### src/rtl/pagerank_pkg.sv
// Shared types and helpers for the PageRank front end: FSM states,
// default sizing and the row popcount used to derive out-degree.
package pagerank_pkg;

    localparam int PR_N     = 16;
    localparam int PR_WIDTH = 16;
    localparam int DEG_W    = $clog2(PR_N + 1);
    localparam int IDX_W    = $clog2(PR_N);

    typedef enum logic [2:0] {
        IDLE,
        DEG,
        DIV,
        WRITE,
        FIN
    } state_t;

    // Row is zero-extended to 64 bits by the caller so one helper serves every N.
    function automatic logic [6:0] popcount(input logic [63:0] row);
        logic [6:0] c;
        c = '0;
        for (int k = 0; k < 64; k++) begin
            c = c + 7'(row[k]);
        end
        return c;
    endfunction

endpackage

### src/rtl/recip_div.sv
// Serial restoring divider computing 2^WIDTH / divisor, one quotient bit per
// cycle MSB first. WIDTH+1 iterations after load; done marks the last one.
module recip_div
    import pagerank_pkg::*;
#(
    parameter int WIDTH = PR_WIDTH,
    parameter int DW    = DEG_W
) (
    input  logic            clk,
    input  logic            reset,
    input  logic            load,
    input  logic [DW-1:0]   divisor,
    output logic [WIDTH:0]  quotient,
    output logic            busy,
    output logic            done
);

    localparam int CW = $clog2(WIDTH + 1);

    logic [DW-1:0] dvs;
    logic [DW:0]   rem;
    logic [CW-1:0] cnt;
    logic [DW:0]   rem_sh;
    logic [DW:0]   rem_nx;
    logic          qbit;

    // One restoring step: bring in the next dividend bit (only the MSB is 1),
    // subtract when it fits. A zero divisor yields all-ones, masked later.
    always_comb begin
        rem_sh = {rem[DW-1:0], (cnt == CW'(WIDTH))};
        qbit   = (rem_sh >= {1'b0, dvs});
        rem_nx = qbit ? (rem_sh - {1'b0, dvs}) : rem_sh;
        done   = busy && (cnt == '0);
    end

    // Iteration state: load primes the divider, then count down WIDTH..0.
    always_ff @(posedge clk or posedge reset) begin
        if (reset) begin
            dvs      <= '0;
            rem      <= '0;
            cnt      <= '0;
            quotient <= '0;
            busy     <= 1'b0;
        end else if (load) begin
            dvs      <= divisor;
            rem      <= '0;
            cnt      <= CW'(WIDTH);
            quotient <= '0;
            busy     <= 1'b1;
        end else if (busy) begin
            rem      <= rem_nx;
            quotient <= {quotient[WIDTH-1:0], qbit};
            if (cnt == '0) begin
                busy <= 1'b0;
            end else begin
                cnt <= cnt - 1'b1;
            end
        end
    end

endmodule

### src/rtl/page_weight_gen.sv
// Out-degree reciprocal generator feeding the PageRank core. Latches the
// adjacency matrix, then walks nodes 0..N-1 through one shared divider,
// writing each node's 1/outdegree weight in Q0.WIDTH.
module page_weight_gen
    import pagerank_pkg::*;
#(
    parameter int N     = PR_N,
    parameter int WIDTH = PR_WIDTH
) (
    input  logic               clk,
    input  logic               reset,
    input  logic               start,
    input  logic [N*N-1:0]     adj,
    output logic [N*WIDTH-1:0] nodeWeight,
    output logic               busy,
    output logic               done,
    output logic               valid
);

    localparam int DW = $clog2(N + 1);
    localparam int IW = $clog2(N);

    state_t          state;
    state_t          state_nx;
    logic [IW-1:0]   idx;
    logic [N*N-1:0]  adj_q;
    logic [63:0]     row;
    logic [DW-1:0]   deg;
    logic            div_load;
    logic            div_busy;
    logic            div_done;
    logic [WIDTH:0]  quot;
    logic [WIDTH-1:0] weight;

    recip_div #(
        .WIDTH (WIDTH),
        .DW    (DW)
    ) u_div (
        .clk      (clk),
        .reset    (reset),
        .load     (div_load),
        .divisor  (deg),
        .quotient (quot),
        .busy     (div_busy),
        .done     (div_done)
    );

    // Out-degree of the current row and its saturated / zero-masked weight.
    // idx and adj_q are stable from DEG through WRITE, so deg stays valid.
    always_comb begin
        row        = '0;
        row[N-1:0] = adj_q[idx*N +: N];
        deg        = DW'(popcount(row));
        if (deg == '0) begin
            weight = '0;
        end else if (quot[WIDTH]) begin
            weight = '1;
        end else begin
            weight = quot[WIDTH-1:0];
        end
    end

    // Next-state logic; the divider is loaded during the single DEG cycle.
    always_comb begin
        state_nx = state;
        div_load = 1'b0;
        case (state)
            IDLE:  if (start) state_nx = DEG;
            DEG: begin
                div_load = 1'b1;
                state_nx = DIV;
            end
            // An idle divider without done cannot occur in normal flow;
            // treating it as finished keeps the FSM from ever stalling.
            DIV:   if (div_done || !div_busy) state_nx = WRITE;
            WRITE: state_nx = (idx == IW'(N - 1)) ? FIN : DEG;
            FIN:   state_nx = IDLE;
            default: state_nx = IDLE;
        endcase
    end

    // State, node index, adjacency latch, weight bus and status flags.
    always_ff @(posedge clk or posedge reset) begin
        if (reset) begin
            state      <= IDLE;
            idx        <= '0;
            adj_q      <= '0;
            nodeWeight <= '0;
            busy       <= 1'b0;
            done       <= 1'b0;
            valid      <= 1'b0;
        end else begin
            state <= state_nx;
            done  <= 1'b0;
            case (state)
                IDLE: begin
                    if (start) begin
                        adj_q <= adj;
                        idx   <= '0;
                        valid <= 1'b0;
                        busy  <= 1'b1;
                    end
                end
                WRITE: begin
                    nodeWeight[idx*WIDTH +: WIDTH] <= weight;
                    if (idx != IW'(N - 1)) begin
                        idx <= idx + 1'b1;
                    end
                end
                FIN: begin
                    done  <= 1'b1;
                    valid <= 1'b1;
                    busy  <= 1'b0;
                end
                default: ;
            endcase
        end
    end

endmodule

### config.mk
export PLATFORM = ihp-sg13g2
export DESIGN_NAME = page_weight_gen
export DESIGN_NICKNAME = d
export VERILOG_FILES = /design/src/rtl/pagerank_pkg.sv /design/src/rtl/recip_div.sv /design/src/rtl/page_weight_gen.sv
export SDC_FILE = /design/constraint.sdc
export NUM_CORES = 1
export LEC_CHECK = 0
export ABC_AREA = 1
export BUFFER_PORTS_ARGS = -buffer_cell sg13g2_buf_2
export CAP_MARGIN = 20
export CELL_PAD_IN_SITES_DETAIL_PLACEMENT = 1
export CELL_PAD_IN_SITES_GLOBAL_PLACEMENT = 2
export CORE_MARGIN = 25
export CORE_UTILIZATION = 38
export CTS_CLUSTER_DIAMETER = 60
export CTS_CLUSTER_SIZE = 5
export DETAILED_ROUTE_END_ITERATION = 16
export HOLD_SLACK_MARGIN = 0.05
export PLACE_DENSITY_LB_ADDON = 0.08
export SYNTH_ARGS = -nofsm -noshare
export SYNTH_HDL_FRONTEND = slang
export SYNTH_HIERARCHICAL = 1
export SYNTH_SLANG_ARGS = --single-unit
### constraint.sdc
create_clock -name clk -period 11.85 [get_ports clk]
set_clock_uncertainty 0.15 [all_clocks]
set_input_delay 0.5925 -clock clk [delete_from_list [all_inputs] [get_ports clk]]
set_output_delay 0.5925 -clock clk [all_outputs]
set_load 0.005 [all_outputs]
==> summary.md <==
| Metric | Value |
|---|---|
| Core Area | `117,000 um2` |
| Max Root-Sink Buffers | `4` |
| Die Area | `approximately 160,000 um2` |
| Yosys reg bits | `around 560` |
| Post-CTS Setup Repair Bufs | `0` |
| VDD IR max | `about 3200 uV` |
| P&R area growth vs syn | `28.4%` |
| Setup crit start kind | `register` |
| # DRC | `0` |
| Worst Path Arrival | `4.66 ns` |
| P_leak | `roughly 4000 nW` |
| RSZ-0062 raised after global routing | `false` |
| Slew Limit Fails | `0` |
| CTS tree | `built` |
| Post-CTS resize count | `0` |
| Measured slew at the worst slew-check pin | `0.622 ns` |
| Final Instance Area | `around 58,000 um2` |
| # Taps | `0` |
| Hold Crit Class | `register to register` |
| Crit Path Class | `register to register` |
| Number of antenna cells inserted | `0` |
| Initial core utilization | `0.386` |
| Netlist cell types | `31` |
| Die height | `395 um` |
| First-pass GRT wire length | `around 180,000 um` |
| Share of cells above drive strength 1 | `0.295` |
| Total track usage | `0.102` |
| Post-synthesis mux area share | `0.102` |
| Drt first pass iters | `4` |
| Vias in the first global route | `between 20,000 and 25,000` |
| H-tree depth | `5` |
| Synthesized area | `around 45,000 um2` |
| IO Count | `518` |
| Final GP Congestion | `around 0.58` |
| Critical path's top delay family | `simple AND/OR/NAND/NOR gates` |
| Grt ovf | `0` |
| Initial antenna violation count | `1` |
| Min Tclk post-route | `between 4 and 5 ns` |
| Slowest stage delay, CP | `a little under 0.5 ns` |
| Via Count | `approximately 19,000` |
| Outcome | `finished with violations` |
| Crit-path max FO | `8` |
| Reg clk slew, reported paths | `0.02 ns` |
| Worst endpoint required time | `roughly 12 ns` |
| DR vias/cell | `6.20` |
| CTS Hold Buffers Added | `0` |
| TritonCTS buffer count | `roughly 160` |
| Layout Nets | `between 3,000 and 4,000` |
| Die Wd | `395 um` |
| Post-route setup TNS | `0 ns` |
| Pwr dens | `168 nW/um2` |
| Antenna-violating nets left | `0` |
| Port bufs | `slightly above 500` |
| Syn_nets | `between 2,000 and 3,000` |
| Failing checks | `max-fanout violations` |
| Max-fanout violation count | `1` |
| Final hold vios | `0` |
| Most common cell after layout, fill and taps aside | `dfrbpq_1` |
| Yosys warns | `4` |
| Footprint of the multi-input gates | `~16,000 um2` |
| Bufs and invs on worst path | `9` |
| Worst-Skew Late Latency | `0.40 ns` |
| XOR/XNOR Fraction of Synth Area | `0.00385` |
| CTS sink count | `between 500 and 600` |
| Period utilisation layout | `0.383` |
| Largest family of logic cells by synthesized area | `simple AND/OR/NAND/NOR gates` |
| Max-slew headroom | `0.752` |
| Max-cap violations | `0` |
| Critical-path top delay cell | `nand3_1` |
| Avg WL per Cell | `slightly above 40 um` |
| Compound-Gate Fraction of Synth Area | `0.107` |
| Placed Area | `between 50,000 and 60,000 um2` |
| DR iter-0 viols | `slightly above 800` |
| Max Freq | `around 220 MHz` |
| Mapped Avg Cell Area | `roughly 20 um2` |
| Crit path capture type | `register` |
| Pin count of the biggest net entering global routing | `17` |
| Seq/Total Area, Yosys | `0.601` |
| FF/Latch Area | `between 20,000 and 30,000 um2` |
| Simple-gate share of the synthesized area | `0.134` |
| Fillers | `between 7,000 and 8,000` |
| Post-DP HPWL | `between 90,000 and 100,000 um` |
| # setup viols final | `0` |
| Post-Route WL | `about 130,000 um` |
| Post-Syn Instances | `between 2,000 and 2,500` |
| CTS root buffer | `buf_16` |
| # rows | `90` |
| Most frequent cells in the layout | `555 x dfrbpq_1, 517 x buf_2, 303 x nor2_1` |
## where the power goes
part,total (mW),switching [mW],internal [mW]
clock,2.97,0.790,2.17
sequential,4.07,0.365,3.70
combinational,2.74,1.62,1.12
total,9.78,2.78,7.00
## registers in the layout, summed over array words and instances (netlist names)
signal          cells
state               3
u_div/cnt           5
u_div/rem           5
u_div/busy          1
nodeWeight        256
adj_q             256
busy                1
idx                 4
u_div/dvs           5
valid               1
u_div/quotient     17
done                1
## worst register-to-register path: cells and delay by family (launching register included)
family | cells | stage delay [ns]
AND/OR/NAND/NOR | 18 | 2.05
flip-flops | 1 | 0.20
XOR/XNOR | 1 | 0.15
buffers and inverters | 9 | 1.69
AO/OA/AOI/OAI | 2 | 0.19
## final cells by class
cell class,instances,area share
Clock buffer,178,0.139
Clock inverter,9,0.000937
Inverter,61,0.00621
Multi-Input combinational cell,1456,0.270
Sequential cell,555,0.468
Timing Repair Buffer,800,0.116
## synth_stat cells
| cell | instances | area share |
|---|---|---|
| nand2_1 | 204 | 0.033 |
| a22oi_1 | 54 | 0.013 |
| inv_8 | 2 | 0.00080 |
| xnor2_1 | 11 | 0.0035 |
| nand3b_1 | 3 | 0.00084 |
| nor2b_1 | 25 | 0.0050 |
| a21o_1 | 3 | 0.00084 |
| nor2b_2 | 3 | 0.00084 |
| nand3_1 | 128 | 0.026 |
| dfrbpq_1 | 555 | 0.60 |
| a21oi_2 | 139 | 0.045 |
| and2_1 | 2 | 0.00040 |
| nand4_1 | 5 | 0.0012 |
| inv_2 | 2 | 0.00032 |
| nand2_2 | 51 | 0.012 |
| mux2_1 | 255 | 0.10 |
| a221oi_1 | 7 | 0.0022 |
| inv_1 | 57 | 0.0069 |
| buf_2 | 11 | 0.0022 |
| nand2b_1 | 20 | 0.0040 |
| nor3_1 | 4 | 0.00080 |
| nor2_1 | 303 | 0.049 |
| or2_1 | 1 | 0.00020 |
| nor2_2 | 7 | 0.0017 |
| buf_8 | 33 | 0.017 |
| buf_1 | 111 | 0.018 |
| buf_16 | 3 | 0.0030 |
| o21ai_1 | 37 | 0.0074 |
| xor2_1 | 1 | 0.00032 |
| buf_4 | 13 | 0.0042 |
| a21oi_1 | 193 | 0.039 |
## cells by family after synthesis
kind of cell,after synthesis
AO/OA/AOI/OAI,433
XOR/XNOR,12
buffers and inverters,232
flip-flops,555
multiplexers,255
AND/OR/NAND/NOR,756
## metal layers
| layer | routed length (um) | vias up | GRT usage | share of wire |
|---|---|---|---|---|
| Metal5 | 68 | - | 0 | 0.00054 |
| Metal4 | 702 | 4 | 0.000754 | 0.0056 |
| Metal3 | 60300 | 106 | 0.177 | 0.48 |
| Metal2 | 64300 | 9165 | 0.237 | 0.51 |
| Metal1 | - | 9689 | - | - |
## metrics by stage
step / hold WS, ns / setup WS [ns] / util / total power [mW] / cells
2_1_floorplan: 0.118 / 2.14 / - / 6.19 / 2243
3_3_place_gp: 0.140 / 7.42 / 0.426 / 6.78 / 2872
3_5_place_dp: 0.143 / 7.23 / 0.426 / 6.85 / 2872
4_1_cts: 0.150 / 7.22 / 0.496 / 9.84 / 3059
5_1_grt: 0.165 / 6.79 / 0.496 / 10.3 / 3059
6_report: 0.149 / 7.31 / 0.496 / 9.78 / 3059
## worst paths after layout
kind	slack, ns	end	cells after the start	startpoint
min in group asynchronous	0.30	adj_q[22]	2	reset
setup / recovery	7.31	nodeWeight[146]	30	idx[0]
hold / removal	0.15	u_div/quotient[16]	2	u_div/quotient[16]
hold reg to reg	0.15	u_div/quotient[16]	2	u_div/quotient[16]
setup reg to reg	7.31	nodeWeight[146]	30	idx[0]
max in group asynchronous	9.40	nodeWeight[108]	9	reset
Note: power is estimated with default switching activity, not from simulation.
